$ cat src/rtl/lc3_mem_pkg.sv
// Shared definitions for the LC-3 memory-access stage: MMIO map, FSM states
// and the read-abort fill value.
package lc3_mem_pkg;

    localparam logic [15:0] KBSR_ADDR = 16'hFE00;
    localparam logic [15:0] KBDR_ADDR = 16'hFE02;
    localparam logic [15:0] DSR_ADDR  = 16'hFE04;
    localparam logic [15:0] DDR_ADDR  = 16'hFE06;

    localparam logic [15:0] ERR_DATA_DEFAULT = 16'hDEAD;

    typedef enum logic [1:0] {
        IDLE,
        RD_WAIT,
        WR_WAIT
    } state_e;

    // Only the four exact device addresses are I/O; everything else is SRAM.
    function automatic logic is_mmio(input logic [15:0] addr);
        return (addr == KBSR_ADDR) || (addr == KBDR_ADDR) ||
               (addr == DSR_ADDR)  || (addr == DDR_ADDR);
    endfunction

endpackage

$ cat src/rtl/lc3_mmio_regs.sv
// LC-3 keyboard/display device registers (KBSR, KBDR, DSR, DDR) and the
// one-cycle display strobe.
module lc3_mmio_regs
    import lc3_mem_pkg::*;
(
    input  logic        clk,
    input  logic        rst,
    input  logic        rd_en_i,
    input  logic        wr_en_i,
    input  logic [15:0] addr_i,
    input  logic [7:0]  wdata_i,
    input  logic        kb_valid_i,
    input  logic [7:0]  kb_data_i,
    input  logic        disp_ready_i,
    output logic [15:0] rdata_o,
    output logic        disp_valid_o,
    output logic [7:0]  disp_data_o
);

    logic       kbsr_q, kbsr_d;
    logic [7:0] kbdr_q, kbdr_d;
    logic       dsr_q, dsr_d;
    logic       disp_valid_q, disp_valid_d;
    logic [7:0] disp_data_q, disp_data_d;

    // NOTE: every variable gets a default first, so no path can infer a latch.
    always_comb begin
        kbsr_d       = kbsr_q;
        kbdr_d       = kbdr_q;
        dsr_d        = dsr_q;
        disp_valid_d = 1'b0;
        disp_data_d  = disp_data_q;

        if (rd_en_i && addr_i == KBDR_ADDR)
            kbsr_d = 1'b0;
        // A fresh keystroke wins over a coincident KBDR read.
        if (kb_valid_i) begin
            kbdr_d = kb_data_i;
            kbsr_d = 1'b1;
        end

        if (!dsr_q && disp_ready_i)
            dsr_d = 1'b1;
        if (wr_en_i && addr_i == DDR_ADDR && dsr_q) begin
            disp_data_d  = wdata_i;
            disp_valid_d = 1'b1;
            dsr_d        = 1'b0;
        end
    end

    // NOTE: sequential state uses <= so all flops sample pre-edge values.
    always_ff @(posedge clk) begin
        if (!rst) begin
            kbsr_q       <= 1'b0;
            kbdr_q       <= '0;
            dsr_q        <= 1'b1;
            disp_valid_q <= 1'b0;
            disp_data_q  <= '0;
        end else begin
            kbsr_q       <= kbsr_d;
            kbdr_q       <= kbdr_d;
            dsr_q        <= dsr_d;
            disp_valid_q <= disp_valid_d;
            disp_data_q  <= disp_data_d;
        end
    end

    always_comb begin
        unique case (addr_i)
            KBSR_ADDR: rdata_o = {kbsr_q, 15'b0};
            KBDR_ADDR: rdata_o = {8'b0, kbdr_q};
            DSR_ADDR:  rdata_o = {dsr_q, 15'b0};
            DDR_ADDR:  rdata_o = {8'b0, disp_data_q};
            default:   rdata_o = '0;
        endcase
    end

    assign disp_valid_o = disp_valid_q;
    assign disp_data_o  = disp_data_q;

endmodule

$ cat src/rtl/lc3_mem_unit.sv
// LC-3 memory-access stage: MAR/MDR, SRAM request/ack handshake with timeout,
// and MMIO decode into the device register block.
module lc3_mem_unit
    import lc3_mem_pkg::*;
#(
    parameter int              ADDR_W   = 16,
    parameter int              DATA_W   = 16,
    parameter int              TIMEOUT  = 15,
    parameter logic [DATA_W-1:0] ERR_DATA = ERR_DATA_DEFAULT
) (
    input  logic              clk,
    input  logic              rst,
    input  logic [15:0]       Buss,
    input  logic              ldMAR,
    input  logic              ldMDR,
    input  logic              selMDR,
    input  logic              memWE,
    output logic [15:0]       mdrOut,
    output logic              memBusy,
    output logic              memErr,
    output logic              sram_req,
    output logic              sram_we,
    output logic [ADDR_W-1:0] sram_addr,
    output logic [DATA_W-1:0] sram_wdata,
    input  logic [DATA_W-1:0] sram_rdata,
    input  logic              sram_ack,
    input  logic              kb_valid,
    input  logic [7:0]        kb_data,
    output logic              disp_valid,
    output logic [7:0]        disp_data,
    input  logic              disp_ready
);

    localparam int CNT_W = $clog2(TIMEOUT + 1);

    state_e              state_q, state_d;
    logic [ADDR_W-1:0]   mar_q, mar_d;
    logic [DATA_W-1:0]   mdr_q, mdr_d;
    logic [CNT_W-1:0]    cnt_q, cnt_d;
    logic                err_q, err_d;
    logic                req_q, req_d;
    logic                we_q, we_d;
    logic [ADDR_W-1:0]   addr_q, addr_d;
    logic [DATA_W-1:0]   wdata_q, wdata_d;

    logic        mmio_rd, mmio_wr, mar_is_mmio;
    logic [15:0] mar16, mmio_rdata;

    assign mar16       = 16'(mar_q);
    assign mar_is_mmio = is_mmio(mar16);

    lc3_mmio_regs u_mmio (
        .clk          (clk),
        .rst          (rst),
        .rd_en_i      (mmio_rd),
        .wr_en_i      (mmio_wr),
        .addr_i       (mar16),
        .wdata_i      (mdr_q[7:0]),
        .kb_valid_i   (kb_valid),
        .kb_data_i    (kb_data),
        .disp_ready_i (disp_ready),
        .rdata_o      (mmio_rdata),
        .disp_valid_o (disp_valid),
        .disp_data_o  (disp_data)
    );

    always_comb begin
        state_d = state_q;
        mar_d   = mar_q;
        mdr_d   = mdr_q;
        cnt_d   = cnt_q;
        err_d   = err_q;
        req_d   = req_q;
        we_d    = we_q;
        addr_d  = addr_q;
        wdata_d = wdata_q;
        mmio_rd = 1'b0;
        mmio_wr = 1'b0;

        unique case (state_q)
            IDLE: begin
                // Commands are prioritised memWE > ldMDR > ldMAR; losers are dropped.
                if (memWE) begin
                    if (mar_is_mmio) begin
                        mmio_wr = 1'b1;
                    end else begin
                        state_d = WR_WAIT;
                        req_d   = 1'b1;
                        we_d    = 1'b1;
                        addr_d  = mar_q;
                        wdata_d = mdr_q;
                        cnt_d   = '0;
                    end
                end else if (ldMDR) begin
                    if (!selMDR) begin
                        mdr_d = DATA_W'(Buss);
                    end else if (mar_is_mmio) begin
                        mmio_rd = 1'b1;
                        mdr_d   = DATA_W'(mmio_rdata);
                    end else begin
                        state_d = RD_WAIT;
                        req_d   = 1'b1;
                        we_d    = 1'b0;
                        addr_d  = mar_q;
                        cnt_d   = '0;
                    end
                end else if (ldMAR) begin
                    mar_d = ADDR_W'(Buss);
                end
            end
            RD_WAIT, WR_WAIT: begin
                // An ack in the final allowed cycle still completes normally.
                if (sram_ack) begin
                    state_d = IDLE;
                    req_d   = 1'b0;
                    we_d    = 1'b0;
                    if (state_q == RD_WAIT)
                        mdr_d = sram_rdata;
                end else if (cnt_q == CNT_W'(TIMEOUT - 1)) begin
                    state_d = IDLE;
                    req_d   = 1'b0;
                    we_d    = 1'b0;
                    err_d   = 1'b1;
                    if (state_q == RD_WAIT)
                        mdr_d = ERR_DATA;
                end else begin
                    cnt_d = cnt_q + 1'b1;
                end
            end
            default: state_d = IDLE;
        endcase
    end

    always_ff @(posedge clk) begin
        if (!rst) begin
            state_q <= IDLE;
            mar_q   <= '0;
            mdr_q   <= '0;
            cnt_q   <= '0;
            err_q   <= 1'b0;
            req_q   <= 1'b0;
            we_q    <= 1'b0;
            addr_q  <= '0;
            wdata_q <= '0;
        end else begin
            state_q <= state_d;
            mar_q   <= mar_d;
            mdr_q   <= mdr_d;
            cnt_q   <= cnt_d;
            err_q   <= err_d;
            req_q   <= req_d;
            we_q    <= we_d;
            addr_q  <= addr_d;
            wdata_q <= wdata_d;
        end
    end

    assign mdrOut     = 16'(mdr_q);
    assign memBusy    = (state_q != IDLE);
    assign memErr     = err_q;
    assign sram_req   = req_q;
    assign sram_we    = we_q;
    assign sram_addr  = addr_q;
    assign sram_wdata = wdata_q;

endmodule

$ cat config.mk
export PLATFORM = asap7
export DESIGN_NAME = lc3_mem_unit
export DESIGN_NICKNAME = d
export VERILOG_FILES = /design/src/rtl/lc3_mem_pkg.sv /design/src/rtl/lc3_mmio_regs.sv /design/src/rtl/lc3_mem_unit.sv
export SDC_FILE = /design/constraint.sdc
export NUM_CORES = 1
export LEC_CHECK = 0
export BUFFER_PORTS_ARGS = -buffer_cell BUFx2_ASAP7_75t_R
export CAP_MARGIN = 0
export CORE_MARGIN = 0.5
export CORE_UTILIZATION = 52
export CORNER = BC
export CTS_BUF_LIST = BUFx8_ASAP7_75t_R
export CTS_CLUSTER_SIZE = 10
export DETAILED_ROUTE_END_ITERATION = 8
export HOLD_SLACK_MARGIN = 6.0
export PLACE_DENSITY = 0.88
export SYNTH_ARGS = -nofsm -noshare
export SYNTH_HDL_FRONTEND = slang
export SYNTH_HIERARCHICAL = 1
export SYNTH_MINIMUM_KEEP_SIZE = 0
export SYNTH_SLANG_ARGS = --single-unit
$ cat constraint.sdc
# times in ps, capacitances in fF
create_clock -name clk -period 260 [get_ports clk]
set_clock_uncertainty 20 [all_clocks]
set_input_delay 13 -clock clk [delete_from_list [all_inputs] [get_ports clk]]
set_output_delay 13 -clock clk [all_outputs]
set_load 3 [all_outputs]
==> run metrics, run 1 <==
outcome complete, but fails checks; violations in the final reports setup timing; switching portion of total power 29.6%; initial cell density of the core 53.8%; via count of the first global-routing pass 5,889; Pwr per Cell Area 14,300 mW/mm^2; Worst Path Max Fanout 8; area growth from synthesis to layout 30.2%; Logic pwr share 25.5%; max-capacitance violation count 0; Setup violations, final 8; PortBufs 109; clock tree from TritonCTS done; shortest period the worst path allows 267 ps; largest net degree at the start of global routing 43; portion of total power attributed to the clock network 28.6%; cell type contributing the most total cell area after synthesis DFFHQNx1_ASAP7_75t_R; hpwl dp 1260 um; transition time at the pin with the least slew margin 107 ps; WP data arrival 279 ps; Vert. Die Dim 12.6 um; Final Total Pwr 1.31 mW; simple-gate share of the synthesized area 26.4%; Iter 0 DRT Violations 135; top cell family by delay on the critical path simple AND/OR/NAND/NOR gates; number of placement rows 42; count of distinct cell types in the synthesized netlist 32; switching power 389 uW; type of the worst setup path reg2reg; Flop pwr share 46.0%; total count of max-transition violations in the final report 0; total overflow reported by the global router 0; DR WL/cell 2.00 um; synthesized netlist cell count 580; compound-cell area share of the yosys netlist 23.3%; Worst-path clk slew 14 ps; # IOs 110; placement-stage cell area 81.4 um^2; sort of element at the end of the critical path flop; floorplan core area 131 um^2; layout cell share with drive strength beyond 1 48.7%; most instantiated flip-flop cell in the synthesis netlist DFFHQNx1_ASAP7_75t_R; wire length on M4 238 um; post-synthesis instance area 70.5 um^2; crit path buf inv count 2; post-synthesis adder-cell area fraction 0.186%; die area 160 um^2; total non-filler cell area in the finished layout 91.8 um^2; Cell Int Power 925 uW; delay of the slowest cell on the worst path 45 ps; maximum buffer depth of the clock tree 2; Async SR Flop Fraction 0%; DR pass1 iterations 4; depth of the CTS H-tree 3; YS warnings 33; wire length of the first global-routing pass 2850 um; GPL Wtd Cong 0.591; top library cells by usage in the layout, fill and taps aside 219 x BUFx2_ASAP7_75t_R, 92 x INVx1_ASAP7_75t_R, 88 x DFFHQNx1_ASAP7_75t_R; final WL 1800 um; maximum clock frequency 3750 MHz; cell with the biggest individual delay on the critical path DFFHQNx2_ASAP7_75t_R; Clock Tree Root BUFx8_ASAP7_75t_R; syn_area_per_cell 0.122 um^2; antenna viol nets, final 0; Sink Count 92; total vias in the final route 6,330; Global Route Usage Sum 13.9%; die width 12.6 um; synthesis-stage register bit count 92; worst setup slack after layout -6.53 ps; fin nets 861; max_slew headroom 66.5%; series of cell instances along the critical path INVx2, NAND2x1, OR5x1, OR5x1, BUFx6f, OAI22x1, AND2x2, AO21x1, OAI21x1, OR4x1, OAI21x1; Worst VDD drop 0.00626 V; total M3 wirelength after detailed routing 902 um; dominant combinational cell family by area after synthesis simple AND/OR/NAND/NOR gates; final hold viol count 0; path category of the worst min-delay check in2reg; M2 wire length 597 um; Synth area leaders DFFHQNx1_ASAP7_75t_R 38%, OA211x2_ASAP7_75t_R 12%, NAND2x1_ASAP7_75t_R 9.7%, INVx1_ASAP7_75t_R 6.1%, OAI21x1_ASAP7_75t_R 4.0%; proportion of synthesized chip area in sequential cells 38.0%; required time of the critical path 273 ps; leading cell type in the layout, fill and taps excluded BUFx2_ASAP7_75t_R; final antenna diode count 0; P_leak 59.3 nW; Worst-Skew Late Latency 43 ps; TritonCTS Buffers 9; RSZ-0062 raised after global routing true; proportion of netlist area held by the largest area contributor 38.0%; final worst-path cycle share 103%; xor/xnor share of the synthesized area 0.455%; Remaining DRCs 0; critical path startpoint category flop; number of vias per cell after detailed routing 7.03; internal reg-to-reg setup slack -7 ps
[power by group through the flow]
stage	clock, mW	sequential (mW)	combinational (mW)
3_3_place_gp	0	0.620	0.289
4_1_cts	0.373	0.604	0.329
2_1_floorplan	0	0.619	0.221
3_5_place_dp	0	0.620	0.292
6_report	0.375	0.604	0.335
5_1_grt	0.389	0.605	0.346
[state kept, by name, summed over array words and instances (netlist names)]
name / cells
memErr: 1
sram_addr: 16
cnt_q: 4
sram_req: 1
u_mmio/kbdr_q: 8
u_mmio/disp_data_o: 8
mdrOut: 16
sram_wdata: 16
mar16: 16
u_mmio/kbsr_q: 1
sram_we: 1
u_mmio/disp_valid_o: 1
u_mmio/dsr_q: 1
state_q: 2
[kinds of logic after synthesis]
kind of cell               after synthesis
and+or+nand+nor                        201
adders and majority gates                1
DFF                                     92
buffers and inverters                  145
xor gates and xnor gates                 2
other                                    1
AOI/OAI and AO/OA                      138
[final timing paths]
path / startpoint / to / cells past startpoint
worst max-delay path: mar16[13]$_SDFFE_PN0P_ / mdrOut[7]$_SDFFE_PN0P_ / 11
worst min-delay path: Buss[9] / mdrOut[9]$_SDFFE_PN0P_ / 6
worst max register to register: mar16[13]$_SDFFE_PN0P_ / mdrOut[7]$_SDFFE_PN0P_ / 11
worst min register to register: memErr$_SDFFE_PN0P_ / memErr$_SDFFE_PN0P_ / 1
[what timing repair did]
item | in CTS | in global routing
setup endpoints to repair | 10 | 13
gates resized for setup | 2 | 0
hold buffers | 110 | 0
setup buffers | 0 | 2
pin swaps | 12 | 10
endpoints found under the hold margin | 42 | 0
[area by class of cell]
| class | count | area (um^2) |
|---|---|---|
| flip-flops and latches | 92 | 26.9 |
| clock inverters | 6 | 0.379 |
| well taps | 84 | 2.45 |
| repair buffers | 261 | 20.0 |
| inverters | 99 | 4.46 |
| multi-input cells | 342 | 35.5 |
| tie cells | 7 | 0.306 |
| fillers | 600 | 39.2 |
| clock buffers | 10 | 1.75 |
[per-stage QoR]
stage / TNS (ps) / util [%] / cells / hold slack (ps) / setup WS, ps
global placement: -60.6 / 62.1 / 773 / 9.40 / -7.85
detailed placement: -102 / 62.1 / 773 / 9.14 / -11.5
finish: -48.4 / 70.0 / 901 / 6.77 / -6.53
CTS: -49.8 / 69.9 / 899 / 6.04 / -7.12
global route: -85.8 / 70.0 / 901 / 6.57 / -12.0
floorplan: -62.8 / - / 586 / -4.07 / -8.40
[cells in the mapped netlist, types with 4 or more instances]
master                 n
INVx1_ASAP7_75t_R     99
AND3x1_ASAP7_75t_R    14
AND4x1_ASAP7_75t_R     4
AO21x1_ASAP7_75t_R    25
OR3x1_ASAP7_75t_R     26
OR4x1_ASAP7_75t_R     22
NAND2x1_ASAP7_75t_R   78
OAI22x1_ASAP7_75t_R    8
OR5x1_ASAP7_75t_R     12
AND2x2_ASAP7_75t_R    26
OA211x2_ASAP7_75t_R   70
AND5x1_ASAP7_75t_R     6
DFFHQNx1_ASAP7_75t_R  92
BUFx6f_ASAP7_75t_R     5
BUFx3_ASAP7_75t_R      6
OAI21x1_ASAP7_75t_R   24
BUFx2_ASAP7_75t_R     35
NOR2x1_ASAP7_75t_R     8
[per-layer routing]
layer	vias up	part of all wire (%)	track usage, %
M1	2432	-	-
M2	3235	33	29.9
M5	0	3.7	3.98
M4	92	13	4.57
M7	-	0	0
M3	571	50	29.1
M6	0	0	0
[worst register-to-register path, delay by kind of cell (launching register included)]
family / cells / stage delay, ps
buffers and inverters: 2 / 27
DFF: 1 / 45
and+or+nand+nor: 5 / 125
AOI/OAI and AO/OA: 4 / 40
Note: power is estimated with default switching activity, not from simulation.
==> run 2: changes to the inputs <==
- PLACE_DENSITY: 0.88 -> 0.8
- RECOVER_POWER: unset -> 100
==> run 2 against run 1 <==
Against the previous run:
- the run still ends with setup timing unresolved
- maximum frequency increased by 0.85%
- register-to-register slack gained 2 ps
- utilization grew 0.45 points
- sequential cell count stayed put
- critical endpoint is now mdrOut[5]$_SDFFE_PN0P_
- largest power group unchanged
==> run metrics, run 2 (synthesized netlist as in run 1, its figures left out) <==
transition time at the pin with the least slew margin 109 ps (+1.46 ps); largest net degree at the start of global routing 60 (+40%); DR WL/cell 1.92 um (-4.1%); number of standard cells in the final layout excluding fillers 911 (+1.1%); final WL 1750 um (-3.0%); final worst-path cycle share 102% (-0.86 points); antenna viol nets, final 0 (unchanged); worst setup slack after layout -4.29 ps (+2.24 ps); Setup violations, final 5 (-3); path category of the worst min-delay check in2reg; number of vias per cell after detailed routing 6.95 (-1.0%); die area 160 um^2 (unchanged); Final Total Pwr 1.33 mW (+0.88%); GPL Wtd Cong 0.578 (-2.1%); Iter 0 DRT Violations 152 (+13%); P_leak 59.5 nW (+0.39%); Worst-path clk slew 14 ps (about the same); final hold viol count 0 (unchanged); hpwl dp 1230 um (-2.0%); wire length of the first global-routing pass 2770 um (-2.9%); Worst-Skew Late Latency 43 ps (about the same); area growth from synthesis to layout 31.0%; type of the worst setup path reg2reg; Min-Delay Startpoint Buss[10]; total non-filler cell area in the finished layout 92.4 um^2 (+0.64%); RSZ-0062 raised after global routing true; Clock Tree Root BUFx8_ASAP7_75t_R; die width 12.6 um (unchanged); Sink Count 92 (unchanged); critical register-to-register path startpoint mar16[13]$_SDFFE_PN0P_; violations in the final reports setup timing; floorplan core area 131 um^2 (unchanged); maximum buffer depth of the clock tree 2 (unchanged); WP data arrival 278 ps (about the same); Remaining DRCs 0 (unchanged); sort of element at the end of the critical path flop; critical path startpoint mar16[13]$_SDFFE_PN0P_; initial cell density of the core 53.8% (unchanged); number of placed instances, taps included 774 (+0.13%); PortBufs 109 (unchanged); # IOs 110 (unchanged); total overflow reported by the global router 0 (unchanged); fin nets 871 (+1.2%); Hold Worst Slack 8.64 ps (+1.87 ps); Vert. Die Dim 12.6 um (unchanged); top library cells by usage in the layout, fill and taps aside 234 x BUFx2_ASAP7_75t_R, 89 x INVx1_ASAP7_75t_R, 88 x DFFHQNx1_ASAP7_75t_R; clock tree from TritonCTS done; maximum clock frequency 3780 MHz (+0.85%); required time of the critical path 274 ps (about the same); shortest period the worst path allows 264 ps (-2.24 ps); via count of the first global-routing pass 5,895 (+0.10%); critical path startpoint category flop; DR pass1 iterations 4 (unchanged); placement-stage cell area 81.5 um^2 (+0.11%); TritonCTS Buffers 9 (unchanged); leading cell type in the layout, fill and taps excluded BUFx2_ASAP7_75t_R; total count of max-transition violations in the final report 0 (unchanged); total vias in the final route 6,335 (+0.079%); Global Route Usage Sum 13.5% (-0.47 points); internal reg-to-reg setup slack -4 ps (+2 ps); Util after Layout 70.5% (+0.45 points); max-capacitance violation count 0 (unchanged); outcome complete, but fails checks; final antenna diode count 0 (unchanged); final total negative setup slack -13.5 ps (+35.0 ps); placement-stage worst setup slack -9.52 ps (+2.01 ps); Worst VDD drop 0.00577 V (-7.9%); max_slew headroom 66.1% (-0.46 points); depth of the CTS H-tree 3 (unchanged); Pwr per Cell Area 14,300 mW/mm^2 (+0.24%); Worst Path Max Fanout 8 (unchanged); number of placement rows 42 (unchanged); layout cell share with drive strength beyond 1 49.7% (+0.98 points)
==> run 2: changes by cell type in the layout (fill, tap and decap cells not counted), sizes merged <==
cell  previous run  this run
BUF            271       281
==> run 2: cell type report <==
class | instances | area (um^2)
fill | 645 | 38.7
timing repair buffer | 271 | 20.5
clock buffer | 10 | 1.75
tap | 84 | 2.45
inverter | 99 | 4.48
multi-input combinational | 342 | 35.5
sequential | 92 | 26.9
clock inverter | 6 | 0.467
tie | 7 | 0.306
==> run 2: critical path, stage by stage, from the launching register on <==
cell                  delay (ps)
DFFHQNx2_ASAP7_75t_R          44
INVx2_ASAP7_75t_R              9
NAND2x1_ASAP7_75t_R            6
OR5x1_ASAP7_75t_R             40
OR5x1_ASAP7_75t_R             32
BUFx6f_ASAP7_75t_R            18
OAI22x1_ASAP7_75t_R           11
AND2x2_ASAP7_75t_R            16
AO21x1_ASAP7_75t_R            13
OAI21x1_ASAP7_75t_R            8
OR4x1_ASAP7_75t_R             29
OAI21x1_ASAP7_75t_R            7
==> run 2: per-layer routing <==
metal,track usage [%],wire length [um],vias up
M3,28.5,887,484
M4,4.00,200,90
M1,-,-,2452
M2,29.0,595,3309
M7,0,0,-
M6,0,0,0
M5,3.85,66,0
==> run 2: path summary, 6_finish.rpt <==
check / end / cells after the start
min: mdrOut[10]$_SDFFE_PN0P_ / 6
max: mdrOut[5]$_SDFFE_PN0P_ / 11
max reg2reg: mdrOut[5]$_SDFFE_PN0P_ / 11
min reg2reg: memErr$_SDFFE_PN0P_ / 1
==> run 2: repair_timing <==
item | in CTS | in global routing
hold buffers | 118 | 0
setup buffers | 2 | 1
pin swaps | 9 | 12
hold endpoints to repair | 39 | 0
endpoints found under the setup margin | 9 | 16
resized for setup | 1 | 2
==> run 2: power by group <==
part,internal (mW),leakage [nW],switching [mW],total [mW]
combinational,0.160,42.5,0.173,0.334
clock,0.186,1.85,0.202,0.388
sequential,0.582,15.1,0.0210,0.603
==> run 3: changes to the inputs <==
- PLACE_DENSITY: 0.8 -> 0.77
==> run 3 against run 2 <==
Against the previous run:
- the flow still finishes with violations (setup timing)
- critical path depth stayed put
- final cell count stayed put
- register-to-register slack worse by 6 ps
- non-clock buffer count stayed put
- clock power hardly changed
- cell area is 0.38% higher
- sequential share of layout area is 0.11 points lower
- sequential cell count stayed put
- combinational power hardly changed
- routed wire length is 0.23% lower
- worst setup slack worse by 5.6 ps
- critical endpoint is now mdrOut[6]$_SDFFE_PN0P_
- largest power group unchanged
==> run metrics, run 3 (synthesized netlist as in run 1, its figures left out) <==
layout cell share with drive strength beyond 1 49.5% (-0.24 points); TritonCTS Buffers 9 (unchanged); max-capacitance violation count 0 (unchanged); final WL 1750 um (-0.23%); type of the worst setup path reg2reg; Pwr per Cell Area 14,300 mW/mm^2 (about the same); Worst VDD drop 0.00577 V (+0.10%); die width 12.6 um (unchanged); final worst-path cycle share 104% (+2.1 points); die area 160 um^2 (unchanged); number of cells on the worst reg-to-reg path 11 (unchanged); final total negative setup slack -73.7 ps (-60.3 ps); depth of the CTS H-tree 3 (unchanged); Remaining DRCs 0 (unchanged); number of placement rows 42 (unchanged); Clock Tree Root BUFx8_ASAP7_75t_R; P_leak 60.0 nW (+0.92%); top library cells by usage in the layout, fill and taps aside 227 x BUFx2_ASAP7_75t_R, 91 x INVx1_ASAP7_75t_R, 88 x DFFHQNx1_ASAP7_75t_R; M2 wire length 614 um (+3.2%); WP data arrival 284 ps (+6 ps); critical register-to-register path startpoint mar16[10]$_SDFFE_PN0P_; sort of element at the end of the critical path flop; total vias in the final route 6,365 (+0.47%); wire length of the first global-routing pass 2790 um (+0.76%); total M3 wirelength after detailed routing 890 um (+0.34%); filler cell count 660 (+2.3%); Critical R2R Capture mdrOut[6]$_SDFFE_PN0P_; via count of the first global-routing pass 5,950 (+0.93%); Worst-Skew Late Latency 42 ps (about the same); RSZ-0062 raised after global routing true; GPL Wtd Cong 0.585 (+1.2%); Worst Path Max Fanout 8 (unchanged); Setup violations, final 8 (+3); Global Route Usage Sum 13.6% (+0.19 points); floorplan core area 131 um^2 (unchanged); leading cell type in the layout, fill and taps excluded BUFx2_ASAP7_75t_R; fin nets 871 (unchanged); area growth from synthesis to layout 31.5%; DR WL/cell 1.92 um (-0.23%); hpwl dp 1230 um (-0.26%); largest net degree at the start of global routing 52 (-13%); Vert. Die Dim 12.6 um (unchanged); Worst-path clk slew 14 ps (about the same); path category of the worst min-delay check in2reg; total count of max-transition violations in the final report 0 (unchanged); top cell family by delay on the critical path simple AND/OR/NAND/NOR gates; Hold Worst Slack 8.07 ps (-0.574 ps); wire length on M4 185 um (-7.5%); max_slew headroom 61.7% (-4.3 points); Sink Count 92 (unchanged); final antenna diode count 0 (unchanged); antenna viol nets, final 0 (unchanged); outcome complete, but fails checks; violations in the final reports setup timing; internal reg-to-reg setup slack -10 ps (-6 ps); DR pass1 iterations 4 (unchanged); delay of the slowest cell on the worst path 45 ps (about the same); series of cell instances along the critical path INVx2, NAND2x1, OR5x1, OR5x1, BUFx6f, OAI22x1, AND2x2, AO21x1, AO21x1, OR3x1, OA211x2; initial cell density of the core 53.8% (unchanged); # IOs 110 (unchanged); number of vias per cell after detailed routing 6.99 (+0.47%); shortest period the worst path allows 270 ps (+5.59 ps); worst hold path stage count 6 (unchanged); total overflow reported by the global router 0 (unchanged); PortBufs 109 (unchanged); clock tree from TritonCTS done; final hold viol count 0 (unchanged); crit path buf inv count 2 (unchanged); end point of the worst hold path mdrOut[10]$_SDFFE_PN0P_; required time of the critical path 274 ps (about the same); cell with the biggest individual delay on the critical path DFFHQNx2_ASAP7_75t_R; critical path startpoint category flop; Min-Delay Startpoint Buss[10]; Iter 0 DRT Violations 203 (+34%); Final Total Pwr 1.33 mW (+0.37%); worst setup slack after layout -9.87 ps (-5.59 ps); maximum buffer depth of the clock tree 2 (unchanged); transition time at the pin with the least slew margin 122 ps (+13.9 ps); maximum clock frequency 3710 MHz (-2.1%)
run 3: changes by cell type in the layout (fill, tap and decap cells not counted), sizes merged:
| cell | change |
|---|---|
| BUF | +1 |
| INV | -1 |
run 3: stage by stage:
step / std cells / utilization [%] / setup slack, ps / instance area, um^2
2_1_floorplan: 586 / - / -8.40 / 71.0
3_3_place_gp: 773 / 62.1 / -7.97 / 81.4
3_5_place_dp: 773 / 62.1 / -10.5 / 81.4
4_1_cts: 909 / 70.6 / -6.29 / 92.5
5_1_grt: 911 / 70.8 / -15.0 / 92.7
6_report: 911 / 70.8 / -9.87 / 92.7
run 3: tightest hold or removal path, delay by kind of cell:
kind	cells	cell delay, ps
simple gates	1	12
compound gates	3	32
buf+inv	2	24
run 3: metal layers:
metal  part of all wire (%)  GRT usage, %  vias up
M1                        -             -     2452
M2                       35          29.9     3313
M3                       51          29.0      507
M4                       11          3.43       91
M5                      3.2          3.69        2
M6                        0             0        0
M7                        0             0        -
run 3: final cells by class:
type	instances	area [um^2]	share of cell area (%)
Clock buffer	11	1.92	2.08
Clock inverter	5	0.321	0.346
Inverter	99	4.46	4.81
Multi-Input combinational cell	342	35.5	38.3
Sequential cell	92	26.9	29.0
Tap cell	84	2.45	2.64
Tie cell	7	0.306	0.330
Timing Repair Buffer	271	20.9	22.5
run 3: how the worst max path moves through the flow:
stage | from | to | slack, ps | depth (start not counted)
detailed placement | mar16[13]$_SDFFE_PN0P_ | mdrOut[7]$_SDFFE_PN0P_ | -10 | 11
CTS | mar16[10]$_SDFFE_PN0P_ | mdrOut[7]$_SDFFE_PN0P_ | -6 | 11
floorplan | mar16[13]$_SDFFE_PN0P_ | mdrOut[2]$_SDFFE_PN0P_ | -8 | 11
global placement | mar16[13]$_SDFFE_PN0P_ | mdrOut[5]$_SDFFE_PN0P_ | -8 | 11
global route | mar16[13]$_SDFFE_PN0P_ | mdrOut[7]$_SDFFE_PN0P_ | -15 | 11
finish | mar16[10]$_SDFFE_PN0P_ | mdrOut[6]$_SDFFE_PN0P_ | -10 | 11
run 3: timing repair:
item | CTS | global route
setup buffers | 3 | 2
endpoints found under the setup margin | 8 | 16
resized for setup | 1 | 3
endpoints found under the hold margin | 51 | 0
hold buffers | 117 | 0
pin swaps | 11 | 6
run 3: power by group:
group          total (mW)  switching [mW]  leakage, nW  internal (mW)
combinational       0.336           0.173         43.1          0.163
sequential          0.603          0.0210         15.1          0.582
clock               0.391           0.192         1.87          0.199
